File: src/rtl/rx_store_copy_pkg.sv
// Shared types and default widths for the RX payload store copy engine.
package rx_store_copy_pkg;

  localparam int unsigned DefDataW    = 512;
  localparam int unsigned DefTmpAddrW = 8;
  localparam int unsigned DefDstAddrW = 32;
  localparam int unsigned DefLenW     = 16;
  localparam int unsigned DefBytes    = DefDataW / 8;
  localparam int unsigned BYTES_W     = $clog2(DefBytes);

  typedef enum logic [1:0] {
    StIdle,
    StCopy,
    StDone
  } state_e;

  typedef struct packed {
    logic [DefTmpAddrW-1:0] tmp_addr;
    logic [DefDstAddrW-1:0] dst_addr;
    logic [DefLenW-1:0]     len;
  } store_cmd_t;

endpackage

File: src/rtl/rx_store_copy_engine_mask_gen.sv
// Byte-enable generator: full mask except a partial final line of rem bytes.
module rx_store_copy_mask_gen
  import rx_store_copy_pkg::*;
#(
  parameter int unsigned BYTES = DefBytes,
  parameter int unsigned BW    = $clog2(BYTES)
) (
  input  logic [BW-1:0]    rem,
  input  logic             last,
  output logic [BYTES-1:0] wr_mask
);

  logic partial;

  always_comb begin
    partial = last && (rem != '0);
    wr_mask = '0;
    for (int i = 0; i < BYTES; i++) begin
      wr_mask[i] = !partial || (i < int'(rem));
    end
  end

endmodule

File: src/rtl/rx_store_copy_engine.sv
// RX payload store stage: reads temp buffer lines and forwards them as masked payload writes.
// Optional RX_STORE_COPY_STATS_EN adds stat_lines / stat_stall counters.
module rx_store_copy_engine
  import rx_store_copy_pkg::*;
#(
  parameter int unsigned DATA_W     = DefDataW,
  parameter int unsigned TMP_ADDR_W = DefTmpAddrW,
  parameter int unsigned DST_ADDR_W = DefDstAddrW,
  parameter int unsigned LEN_W      = DefLenW,
  parameter int unsigned MAX_OUT    = 2
) (
  input  logic                  clk,
  input  logic                  rst,
  input  logic                  cmd_val,
  input  logic [TMP_ADDR_W-1:0] cmd_tmp_addr,
  input  logic [DST_ADDR_W-1:0] cmd_dst_addr,
  input  logic [LEN_W-1:0]      cmd_len,
  output logic                  cmd_rdy,
  output logic                  store_buf_tmp_buf_store_rx_rd_req_val,
  output logic [TMP_ADDR_W-1:0] store_buf_tmp_buf_store_rx_rd_req_addr,
  input  logic                  tmp_buf_store_store_buf_rx_rd_req_rdy,
  input  logic                  tmp_buf_store_store_buf_rx_rd_resp_val,
  input  logic [DATA_W-1:0]     tmp_buf_store_store_buf_rx_rd_resp_data,
  output logic                  store_buf_tmp_buf_store_rx_rd_resp_rdy,
  output logic                  wr_val,
  output logic [DST_ADDR_W-1:0] wr_addr,
  output logic [DATA_W-1:0]     wr_data,
  output logic [DATA_W/8-1:0]   wr_mask,
  input  logic                  wr_rdy,
  output logic                  done_val,
  input  logic                  done_rdy
`ifdef RX_STORE_COPY_STATS_EN
  ,
  output logic [31:0]           stat_lines,
  output logic [31:0]           stat_stall
`endif
);

  localparam int unsigned BYTES = DATA_W / 8;
  localparam int unsigned BW    = $clog2(BYTES);
  localparam int unsigned LineW = LEN_W - BW + 1;

  state_e                state_q, state_d;
  logic [TMP_ADDR_W-1:0] tmp_q, tmp_d;
  logic [DST_ADDR_W-1:0] dst_q, dst_d;
  logic [LineW-1:0]      lines_q, lines_d;
  logic [BW-1:0]         rem_q, rem_d;
  logic [LineW-1:0]      req_cnt_q, req_cnt_d;
  logic [LineW-1:0]      resp_cnt_q, resp_cnt_d;

  logic [LEN_W:0]        len_round;
  logic [LineW-1:0]      lines_calc;
  logic [LineW-1:0]      outstanding;
  logic                  last_line;
  logic [BYTES-1:0]      mask_raw;

  // ceil(len / BYTES) without a divider
  assign len_round   = {1'b0, cmd_len} + (LEN_W+1)'(BYTES - 1);
  assign lines_calc  = len_round[LEN_W:BW];
  assign outstanding = req_cnt_q - resp_cnt_q;
  assign last_line   = (resp_cnt_q == lines_q - LineW'(1));

  assign store_buf_tmp_buf_store_rx_rd_req_addr = tmp_q + TMP_ADDR_W'(req_cnt_q);
  assign wr_addr = dst_q + (DST_ADDR_W'(resp_cnt_q) << BW);
  assign wr_data = tmp_buf_store_store_buf_rx_rd_resp_data;
  assign wr_mask = (state_q == StCopy) ? mask_raw : '0;

  rx_store_copy_mask_gen #(
    .BYTES (BYTES),
    .BW    (BW)
  ) u_mask_gen (
    .rem     (rem_q),
    .last    (last_line),
    .wr_mask (mask_raw)
  );

  always_comb begin
    state_d    = state_q;
    tmp_d      = tmp_q;
    dst_d      = dst_q;
    lines_d    = lines_q;
    rem_d      = rem_q;
    req_cnt_d  = req_cnt_q;
    resp_cnt_d = resp_cnt_q;
    cmd_rdy    = 1'b0;
    done_val   = 1'b0;
    wr_val     = 1'b0;
    store_buf_tmp_buf_store_rx_rd_req_val  = 1'b0;
    store_buf_tmp_buf_store_rx_rd_resp_rdy = 1'b0;
    unique case (state_q)
      StIdle: begin
        cmd_rdy = !rst;
        if (cmd_val && cmd_rdy) begin
          tmp_d      = cmd_tmp_addr;
          dst_d      = cmd_dst_addr;
          lines_d    = lines_calc;
          rem_d      = cmd_len[BW-1:0];
          req_cnt_d  = '0;
          resp_cnt_d = '0;
          state_d    = (lines_calc != '0) ? StCopy : StDone;
        end
      end
      StCopy: begin
        store_buf_tmp_buf_store_rx_rd_req_val =
            (req_cnt_q < lines_q) && (outstanding < LineW'(MAX_OUT));
        store_buf_tmp_buf_store_rx_rd_resp_rdy = wr_rdy;
        wr_val = tmp_buf_store_store_buf_rx_rd_resp_val;
        if (store_buf_tmp_buf_store_rx_rd_req_val && tmp_buf_store_store_buf_rx_rd_req_rdy) begin
          req_cnt_d = req_cnt_q + LineW'(1);
        end
        if (wr_val && wr_rdy) begin
          resp_cnt_d = resp_cnt_q + LineW'(1);
          if (last_line) state_d = StDone;
        end
      end
      StDone: begin
        done_val = 1'b1;
        if (done_rdy) state_d = StIdle;
      end
      default: state_d = StIdle;
    endcase
  end

  always_ff @(posedge clk) begin
    if (rst) begin
      state_q    <= StIdle;
      tmp_q      <= '0;
      dst_q      <= '0;
      lines_q    <= '0;
      rem_q      <= '0;
      req_cnt_q  <= '0;
      resp_cnt_q <= '0;
    end else begin
      state_q    <= state_d;
      tmp_q      <= tmp_d;
      dst_q      <= dst_d;
      lines_q    <= lines_d;
      rem_q      <= rem_d;
      req_cnt_q  <= req_cnt_d;
      resp_cnt_q <= resp_cnt_d;
    end
  end

`ifdef RX_STORE_COPY_STATS_EN
  logic [31:0] stat_lines_q, stat_lines_d;
  logic [31:0] stat_stall_q, stat_stall_d;

  always_comb begin
    stat_lines_d = stat_lines_q;
    stat_stall_d = stat_stall_q;
    if (wr_val && wr_rdy) stat_lines_d = stat_lines_q + 32'd1;
    if (store_buf_tmp_buf_store_rx_rd_req_val && !tmp_buf_store_store_buf_rx_rd_req_rdy) begin
      stat_stall_d = stat_stall_q + 32'd1;
    end
  end

  always_ff @(posedge clk) begin
    if (rst) begin
      stat_lines_q <= '0;
      stat_stall_q <= '0;
    end else begin
      stat_lines_q <= stat_lines_d;
      stat_stall_q <= stat_stall_d;
    end
  end

  assign stat_lines = stat_lines_q;
  assign stat_stall = stat_stall_q;
`endif

endmodule

File: config.mk
export PLATFORM = asap7
export DESIGN_NAME = rx_store_copy_engine
export DESIGN_NICKNAME = d
export VERILOG_FILES = /design/src/rtl/rx_store_copy_pkg.sv /design/src/rtl/rx_store_copy_engine_mask_gen.sv /design/src/rtl/rx_store_copy_engine.sv
export SDC_FILE = /design/constraint.sdc
export NUM_CORES = 1
export LEC_CHECK = 0
export ABC_AREA = 1
export BUFFER_PORTS_ARGS = -buffer_cell BUFx2_ASAP7_75t_R
export CORE_AREA = 1 1 39.8 40
export CORNER = BC
export CTS_BUF_LIST = BUFx4_ASAP7_75t_R BUFx8_ASAP7_75t_R
export DETAILED_ROUTE_END_ITERATION = 10
export DIE_AREA = 0 0 40.8 41
export SLEW_MARGIN = 20
export SYNTH_ARGS = -nofsm -noshare
export SYNTH_HDL_FRONTEND = slang
export SYNTH_HIERARCHICAL = 1
export SYNTH_MINIMUM_KEEP_SIZE = 0
export SYNTH_SLANG_ARGS = --single-unit
export TNS_END_PERCENT = 10
File: constraint.sdc
# times in ps, capacitances in fF
create_clock -name clk -period 620 [get_ports clk]
set_input_delay 186 -clock clk [delete_from_list [all_inputs] [get_ports clk]]
set_output_delay 186 -clock clk [all_outputs]
set_load 3 [all_outputs]
==> flow_metrics.env, run 1 <==
export IMPL_syn_area_um2=156
export IMPL_grt_max_degree=59
export IMPL_yosys_area_top_type_share_pct=26.3
export IMPL_ant_nets=0
export IMPL_rows=144
export IMPL_crit_type="flop to output port"
export IMPL_synth_nets=2155
export IMPL_chipHeight_um=41
export IMPL_path_clk_slew_ps=16
export IMPL_fin_worst_skew_ps=4.02
export IMPL_drive_above_1_share_pct=30.6
export IMPL_fin_cells=1550
export IMPL_timing_worst_slew_pin_value_ps=173
export IMPL_ys_async_sr_fraction_pct=0
export IMPL_maxSlewHeadroom_pct=46.0
export IMPL_ys_warn_count=33
export IMPL_start_util_pct=10.3
export IMPL_seq_area_frac_synth_pct=15.2
export IMPL_vias=10700
export IMPL_final_nets=1769
export IMPL_area_growth_synth_to_final_pct=-10.4
export IMPL_io_pins=1196
export IMPL_synth_cell_type_count=44
export IMPL_grt_pass1_wl_um=8800
export IMPL_port_buffers=171
export IMPL_cts_htree_levels=3
export IMPL_p_per_area_mw_per_mm2=9140
export IMPL_wl_per_cell_um=4.61
export IMPL_first_global_vias=9619
export IMPL_clock_latency_ps=45
export IMPL_syn_inst=1570
export IMPL_numCtsBuffers=9
export IMPL_dr_pass1_iters=4
export IMPL_ys_flop_type="DFFHQNx1"
export IMPL_critPathMaxFanout=29
export IMPL_synth_seq_cells=81
export IMPL_die_x_um=40.8
export IMPL_root_buffer="BUFx8"
export IMPL_fin_tns_setup_ps=0
export IMPL_endpoint_kind="output port"
export IMPL_max_freq_mhz=1700
export IMPL_peakVddDrop_mv=2.12
export IMPL_fin_crit_sh_pct=95.0
export IMPL_rsz0062_at_grt="no"
export IMPL_drt_initial_drc_count=176
export IMPL_whs_ps=46.0
export IMPL_setup_violations=0
export IMPL_required_ps=434
export IMPL_grt_overflow=0
export IMPL_cts_sinks=81
export IMPL_yosys_area_top_type="BUFx2"
export IMPL_avgSynthCellArea_um2=0.0992
export IMPL_drv_slew=0
export IMPL_cp_arrival_ps=403
export IMPL_cap_violations=0
export IMPL_dp_hpwl_um=6220
export IMPL_vias_per_cell=6.93
export IMPL_dieArea_mm2=0.00167
export IMPL_hold_viol=0
export IMPL_drc_errors=0
export IMPL_routabilityCongestion=0.540
export IMPL_crit_path_start_kind="flop"
export IMPL_core_mm2=0.00151
export IMPL_grt_use_total_pct=4.85
export IMPL_cts_tree="built"
export IMPL_status="completed"
export IMPL_wl_um=7150
export IMPL_cellLeakagePower_uw=0.0910
export IMPL_cts_path_max_buffers=2
export IMPL_synthTopCellsByArea="BUFx2 26%, DFFHQNx1 15%, NAND2x1 7.6%, AND3x1 6.1%, NOR2x1 5.3%"
export IMPL_dp_cells=1533
export IMPL_diodes=0
export IMPL_fin_crit_ps=589
export IMPL_hp_class="flop to flop"
## metrics by stage
step	setup slack [ps]	total power, uW	util [%]	cell area, um2
after floorplan	128	1060	-	156
after CTS	24.5	1280	9.23	139
after global routing	2.88	1330	9.26	140
final	30.7	1280	9.26	140
after detailed placement	76.8	1110	9.04	136
after global placement	81.5	1110	9.04	136
## registers in the layout (all words and copies together), names as in the netlist
register	count
tmp_q	8
state_q	2
lines_q	11
dst_q	32
resp_cnt_q	11
rem_q	6
req_cnt_q	11
## layout by cell type, fill, tap and decap left out, types with 15 or more instances in the layout
cell and n:
NAND2x1 135, NAND3x1 22, AO32x1 45, NAND2x2 16, XOR2x2 34, OA21x2 15
NOR2x1 94, BUFx3 16, INVx2 17, OAI21x1 51, AND2x2 28, AND3x1 108
INVx1 151, DFFHQNx1 78, AOI21x1 58, BUFx2 171, AO21x1 37
## metal layers
layer  track usage [%]  share of wire (%)  up-vias  wire length [um]
M1                   -                  -     3634                 -
M2                7.08                 25     5109              1790
M3                6.21                 29      748              2080
M4                4.46                 20      804              1400
M5                5.47                 20      384              1420
M6                2.08                4.1       66               293
M7               0.950                2.3        -               164
## path summary, 6_finish.rpt
check | slack, ps | cells after the start | end | start
worst min register to register | 46 | 2 | dst_q[19]$_SDFFE_PP0P_ | dst_q[19]$_SDFFE_PP0P_
worst min-delay path | 46 | 2 | dst_q[19]$_SDFFE_PP0P_ | dst_q[19]$_SDFFE_PP0P_
worst max register to register | 239 | 18 | req_cnt_q[9]$_SDFFE_PP0P_ | req_cnt_q[1]$_SDFFE_PP0P_
worst max-delay path | 31 | 16 | wr_mask[46] | lines_q[1]$_SDFFE_PP0P_
## kinds of logic after synthesis
family                   after synthesis  synth area share (%)
other                                  1                0.0281
adder cells (fa/ha/maj)               16                  1.82
AND/OR/NAND/NOR                      432                  27.4
buffers and inverters                759                  33.4
XOR/XNOR                              57                  5.99
flip-flops                            81                  15.2
AO/OA/AOI/OAI                        224                  16.1
## worst max-delay path: stages (launching register included)
cell,delay [ps]
DFFHQNx2,53
NAND2x2,21
NOR2x2,22
NAND3x2,25
OAI21x1,20
INVx2,12
OAI21x1,8
NAND2x1,14
NOR2x1,13
NAND2x2,14
NOR3x2,13
INVx1,15
AOI21x1,14
BUFx6f,25
NAND2x1,21
AND3x1,19
BUFx2,17
## area by class of cell
cell class / count / area (um2)
Clock inverter: 6 / 1.15
Inverter: 172 / 7.89
Clock buffer: 10 / 1.75
Multi-Input combinational cell: 729 / 80.0
Tap cell: 361 / 10.5
Tie cell: 1 / 0.0437
Fill cell: 5571 / 1370
Sequential cell: 81 / 23.7
Timing Repair Buffer: 190 / 14.5
## report_power, final
part | total (uW) | internal, uW | switching, uW
registers | 296 | 255 | 41.1
logic | 802 | 313 | 489
clock network | 177 | 82.7 | 94.4
## cells in the mapped netlist, drive strengths merged (2+ instances only)
master	instances
BUF	587
INV	172
NAND2	151
AND3	109
NOR2	102
DFFHQN	81
AOI21	58
OAI21	51
AO32	45
AO21	38
XOR2	38
AND2	30
NAND3	25
XNOR2	19
OA21	15
FA	10
NOR3	8
MAJ	6
AO22	5
OA211	5
AOI22	3
AND5	2
AOI211	2
OR4	2
## timing repair
action | 4_1_cts | 5_1_grt
gates resized for setup | 0 | 2
hold buffers | 0 | 0
endpoints found under the setup margin | 0 | 5
setup buffers | 0 | 0
Note: power is estimated with default switching activity, not from simulation.
==> run 2, diff against run 1 <==
GPL_TIMING_DRIVEN = 0   (was default)
==> flow_metrics.env, run 2 (synthesis gave the netlist of run 1 again) <==
export IMPL_cap_violations=0
export IMPL_rows=144
export IMPL_final_util_pct=14.5
export IMPL_status="completed"
export IMPL_cts_sinks=81
export IMPL_layout_common_cells="1243 x BUFx2, 152 x INVx1, 135 x NAND2x1"
export IMPL_hp_class="flop to flop"
export IMPL_drt_initial_drc_count=282
export IMPL_diodes=0
export IMPL_maxSlewHeadroom_pct=75.9
export IMPL_clock_latency_ps=43
export IMPL_drive_above_1_share_pct=63.4
export IMPL_timing_worst_slew_pin_value_ps=77.2
export IMPL_cellLeakagePower_uw=0.141
export IMPL_vias_per_cell=6.01
export IMPL_ant_nets=0
export IMPL_endpoint_kind="output port"
export IMPL_dr_pass1_iters=4
export IMPL_vias=15800
export IMPL_first_global_vias=15300
export IMPL_grt_max_degree=14
export IMPL_setup_violations=0
export IMPL_peakVddDrop_mv=2.22
export IMPL_grt_use_total_pct=5.67
export IMPL_post_cts_setup_buffers=0
export IMPL_path_clk_slew_ps=15
export IMPL_area_growth_synth_to_final_pct=40.1
export IMPL_dp_hpwl_um=7810
export IMPL_numCtsBuffers=9
export IMPL_root_buffer="BUFx8"
export IMPL_power_uw=1510
export IMPL_crit_path_start_kind="flop"
export IMPL_postCtsHoldBufs=0
export IMPL_required_ps=434
export IMPL_p_per_area_mw_per_mm2=6900
export IMPL_cts_path_max_buffers=2
export IMPL_crit_type="flop to output port"
export IMPL_cts_tree="built"
export IMPL_fin_tns_setup_ps=0
export IMPL_dieArea_mm2=0.00167
export IMPL_fin_crit_ps=594
export IMPL_routabilityCongestion=0.641
export IMPL_port_buffers=682
export IMPL_wl_per_cell_um=3.22
export IMPL_placed_cell_area_um2=216
export IMPL_cp_arrival_ps=408
export IMPL_design_area_um2=218
export IMPL_start_util_pct=10.3
export IMPL_final_nets=2848
export IMPL_die_x_um=40.8
export IMPL_drv_slew=0
export IMPL_critPathMaxFanout=10
export IMPL_cts_resized_gates=0
export IMPL_largest_register="dst_q"
export IMPL_rsz0062_at_grt="no"
export IMPL_wl_um=8470
export IMPL_final_common_cell="BUFx2"
export IMPL_drc_errors=0
export IMPL_fin_crit_sh_pct=95.8
export IMPL_core_mm2=0.00151
export IMPL_fin_worst_skew_ps=3.67
export IMPL_max_freq_mhz=1680
export IMPL_grt_overflow=0
export IMPL_cts_htree_levels=3
export IMPL_hold_viol=0
export IMPL_chipHeight_um=41
export IMPL_io_pins=1196
export IMPL_whs_ps=47.0
export IMPL_largest_register_ffs=32
export IMPL_grt_pass1_wl_um=10900
export IMPL_num_fill_cells=6092
==> run 2: cell count changes in the layout (fill, tap and decap cells not counted), sizes merged <==
| cell | previous run | this run |
|---|---|---|
| BUF | 200 | 1281 |
| CKINVDC | 2 | 0 |
==> run 2: worst paths after layout <==
kind	start	slack (ps)	depth (start not counted)	endpoint
max	lines_q[4]$_SDFFE_PP0P_	26	15	wr_mask[44]
min	tmp_q[7]$_SDFFE_PP0P_	47	2	tmp_q[7]$_SDFFE_PP0P_
max reg2reg	resp_cnt_q[0]$_SDFFE_PP0P_	259	20	req_cnt_q[2]$_SDFFE_PP0P_
min reg2reg	tmp_q[7]$_SDFFE_PP0P_	47	2	tmp_q[7]$_SDFFE_PP0P_
==> run 2: layout make-up <==
cell class | count | area (um2) | area share (%)
Inverter | 172 | 7.87 | 3.61
Multi-Input combinational cell | 729 | 80.0 | 36.7
Tap cell | 361 | 10.5 | 4.82
Clock buffer | 12 | 1.95 | 0.895
Sequential cell | 81 | 23.6 | 10.8
Buffer | 587 | 44.2 | 20.2
Timing Repair Buffer | 682 | 49.7 | 22.8
Tie cell | 1 | 0.0437 | 0.0200
Clock inverter | 4 | 0.335 | 0.154
==> run 2: stage by stage <==
step	instances	setup slack, ps
after floorplan	1570	128
after global placement	2613	72.1
after detailed placement	2613	69.8
after CTS	2629	18.6
after global routing	2629	2.40
final	2629	26.3
==> run 2: where the power goes <==
group / internal (uW) / switching, uW
sequential: 255 / 29.1
combinational: 435 / 624
clock: 84.1 / 78.3
total: 774 / 732
==> run 2: layer usage <==
layer,wire length [um],track usage (%)
M7,0,0
M6,7,0.0519
M5,1030,3.78
M4,1560,4.74
M3,3300,9.78
M2,2560,10.0
==> run 2: worst max-delay path: stages, from the launching register on <==
cell	delay [ps]
DFFHQNx1	58
INVx2	22
NOR3x1	26
NAND3x2	29
NOR3x2	18
NOR2x1	15
NOR2x1	11
OAI21x1	13
INVx1	14
NOR3x2	16
INVx1	15
AOI21x1	40
BUFx6f	28
NAND2x1	8
AND3x1	20
BUFx2	21
==> run 3, diff against run 2 <==
ABC_AREA = 0   (was 1)
CORE_AREA = 1 1 40 40.2   (was 1 1 39.8 40)
DIE_AREA = 0 0 41 41.2   (was 0 0 40.8 41)
PLACE_DENSITY_LB_ADDON = 0.25   (was default)
==> flow_metrics.env, run 3 <==
export IMPL_required_ps=434
export IMPL_grt_use_m4_pct=4.38
export IMPL_fin_worst_skew_ps=3.56
export IMPL_synthTopCellsByArea="BUFx2 29%, DFFHQNx1 16%, AND3x1 5.6%, XNOR2x2 4.4%, OA21x2 4.1%"
export IMPL_routabilityCongestion=0.700
export IMPL_r2r_start="req_cnt_q[1]$_SDFFE_PP0P_"
export IMPL_chipHeight_um=41.2
export IMPL_fin_tns_setup_ps=0
export IMPL_io_pins=1196
export IMPL_synth_seq_cells=81
export IMPL_vias=15300
export IMPL_cp_arrival_ps=412
export IMPL_wl_per_cell_um=3.22
export IMPL_maxSlewHeadroom_pct=73.2
export IMPL_dieArea_mm2=0.00169
export IMPL_drv_slew=0
export IMPL_crit_type="flop to output port"
export IMPL_endpoint_kind="output port"
export IMPL_ys_async_sr_fraction_pct=0
export IMPL_syn_inst=1410
export IMPL_rsz0062_at_grt="no"
export IMPL_p_per_area_mw_per_mm2=5270
export IMPL_drt_initial_drc_count=293
export IMPL_use_m3_pct=8.45
export IMPL_critPathMaxFanout=10
export IMPL_setup_violations=0
export IMPL_cts_htree_levels=3
export IMPL_crit_path_start_kind="flop"
export IMPL_crit_path_end="wr_mask[55]"
export IMPL_largest_register="dst_q"
export IMPL_power_switching_share_pct=42.0
export IMPL_final_common_cell="BUFx2"
export IMPL_synth_most_common_cell="BUFx2"
export IMPL_start_util_pct=9.55
export IMPL_hp_class="flop to flop"
export IMPL_largest_register_ffs=32
export IMPL_die_x_um=41
export IMPL_port_buffers=682
export IMPL_wl_um=7960
export IMPL_r2r_end="req_cnt_q[2]$_SDFFE_PP0P_"
export IMPL_grt_max_degree=15
export IMPL_cap_violations=0
export IMPL_yosys_area_top_type="BUFx2"
export IMPL_drc_errors=0
export IMPL_power_uw=1100
export IMPL_path_clk_slew_ps=15
export IMPL_numCtsBuffers=9
export IMPL_syn_area_um2=145
export IMPL_grt_pass1_wl_um=10400
export IMPL_seqPwrFrac_pct=23.6
export IMPL_grt_busiest_layer="M2"
export IMPL_dr_pass1_iters=4
export IMPL_seq_area_frac_synth_pct=16.3
export IMPL_peakVddDrop_mv=1.10
export IMPL_cts_tree="built"
export IMPL_p_comb_share_pct=61.9
export IMPL_layout_common_cells="1260 x BUFx2, 93 x AND3x1, 81 x DFFHQNx1"
export IMPL_cts_sinks=81
export IMPL_cellLeakagePower_uw=0.136
export IMPL_final_nets=2694
export IMPL_timing_worst_slew_pin_value_ps=85.8
export IMPL_yosys_area_top_type_share_pct=29.2
export IMPL_max_freq_mhz=1670
export IMPL_first_global_vias=14500
export IMPL_rows=144
export IMPL_rrSetupSlack_ps=236
export IMPL_root_buffer="BUFx8"
export IMPL_rr_worst_depth=13
export IMPL_cts_path_max_buffers=2
export IMPL_ys_flop_type="DFFHQNx1"
export IMPL_synth_nets=1995
export IMPL_status="completed"
export IMPL_core_mm2=0.00151
export IMPL_switching_power_uw=460
export IMPL_fin_crit_sh_pct=96.4
export IMPL_hold_viol=0
export IMPL_grt_use_total_pct=5.30
export IMPL_ant_nets=0
export IMPL_grt_overflow=0
export IMPL_synth_cell_type_count=53
export IMPL_drive_above_1_share_pct=74.9
export IMPL_synth_common_cells="580 x BUFx2, 93 x AND3x1, 81 x DFFHQNx1, 73 x INVx1"
export IMPL_clkPwrFrac_pct=14.5
export IMPL_critPathLaunch="lines_q[2]$_SDFFE_PP0P_"
export IMPL_gr_usage_m2_pct=10.5
export IMPL_diodes=0
export IMPL_fin_crit_ps=598
export IMPL_clock_latency_ps=47
export IMPL_ys_warn_count=33
export IMPL_power_internal_uw=635
export IMPL_avgSynthCellArea_um2=0.103
export IMPL_dp_hpwl_um=7130
export IMPL_vias_per_cell=6.20
export IMPL_area_growth_synth_to_final_pct=43.7
run 3: changes by cell type after synthesis, moves of 30 or more:
cell | previous run | this run
INVx1 | 152 | 73
AOI21x1 | 58 | 4
OA21x2 | 15 | 58
OR3x1 | 1 | 43
OR2x2 | 1 | 31
AO32x1 | 45 | 5
XNOR2x2 | 10 | 40
NAND2x1 | 135 | 24
NOR2x1 | 94 | 20
run 3: cell families (layout without fill, tap and decap cells):
kind of cell	count (synthesis)	in the layout	share of synthesized area [%]
AOI/OAI and AO/OA	253	254	20.1
and+or+nand+nor	302	302	19.6
other	1	1	0.0302
DFF	81	81	16.3
buffers and inverters	681	1383	33.7
xor gates and xnor gates	69	69	7.66
adders and majority gates	23	23	2.59
run 3: worst max-delay path, stage by stage, from the launching register on:
cell and delay [ps]:
DFFHQNx1 37, BUFx2 23, AND4x1 36, AND4x1 27, AND2x2 20, AND3x1 20, XNOR2x2 25, OR4x1 33
NOR2x1 13, BUFx2 26, OAI21x1 25, BUFx6f 24, OR2x6 20, AND3x1 13, BUFx2 17
run 3: layer usage:
layer	part of all wire (%)	wire length, um
M5	11	852
M3	37	2930
M7	0	0
M2	36	2830
M6	0	0
M4	17	1350
run 3: cell type report:
| type | instances | area (um2) |
|---|---|---|
| inverter | 78 | 3.51 |
| multi-input combinational | 648 | 72.4 |
| sequential | 81 | 23.6 |
| clock buffer | 9 | 1.57 |
| tap | 361 | 10.5 |
| buffer | 603 | 45.3 |
| timing repair buffer | 687 | 50.2 |
| tie | 1 | 0.0437 |
| fill | 6178 | 1310 |
| clock inverter | 6 | 0.729 |
run 3: how the worst min path moves through the flow:
stage	to	from	slack [ps]	cells past startpoint
2_1_floorplan	dst_q[31]$_SDFFE_PP0P_	dst_q[31]$_SDFFE_PP0P_	47	2
3_3_place_gp	dst_q[31]$_SDFFE_PP0P_	dst_q[31]$_SDFFE_PP0P_	48	2
3_5_place_dp	dst_q[31]$_SDFFE_PP0P_	dst_q[31]$_SDFFE_PP0P_	48	2
4_1_cts	dst_q[31]$_SDFFE_PP0P_	dst_q[31]$_SDFFE_PP0P_	48	2
5_1_grt	dst_q[31]$_SDFFE_PP0P_	dst_q[31]$_SDFFE_PP0P_	50	2
6_report	dst_q[31]$_SDFFE_PP0P_	dst_q[31]$_SDFFE_PP0P_	48	2
run 3: power groups by stage:
stage | combinational [uW] | clock, uW | sequential, uW
6_report | 678 | 159 | 258
5_1_grt | 710 | 172 | 260
4_1_cts | 688 | 166 | 259
3_5_place_dp | 686 | 0 | 265
3_3_place_gp | 688 | 0 | 265
2_1_floorplan | 466 | 0 | 262
run 3: through the flow:
stage,cell area (um2),utilization [%],hold WS [ps],setup slack [ps],std cells
6_report,208,13.7,48.2,22.4,2474
5_1_grt,208,13.7,49.9,0.131,2474
4_1_cts,207,13.7,48.4,0.951,2471
3_5_place_dp,205,13.5,48.0,32.4,2453
3_3_place_gp,205,13.5,48.0,31.6,2453
2_1_floorplan,145,-,46.6,85.3,1410
run 3: what timing repair did:
action	4_1_cts	5_1_grt
pin swaps	4	2
hold buffers	0	0
endpoints found under the setup margin	6	31
gates resized for setup	1	2
setup buffers	3	2
cloned	0	1
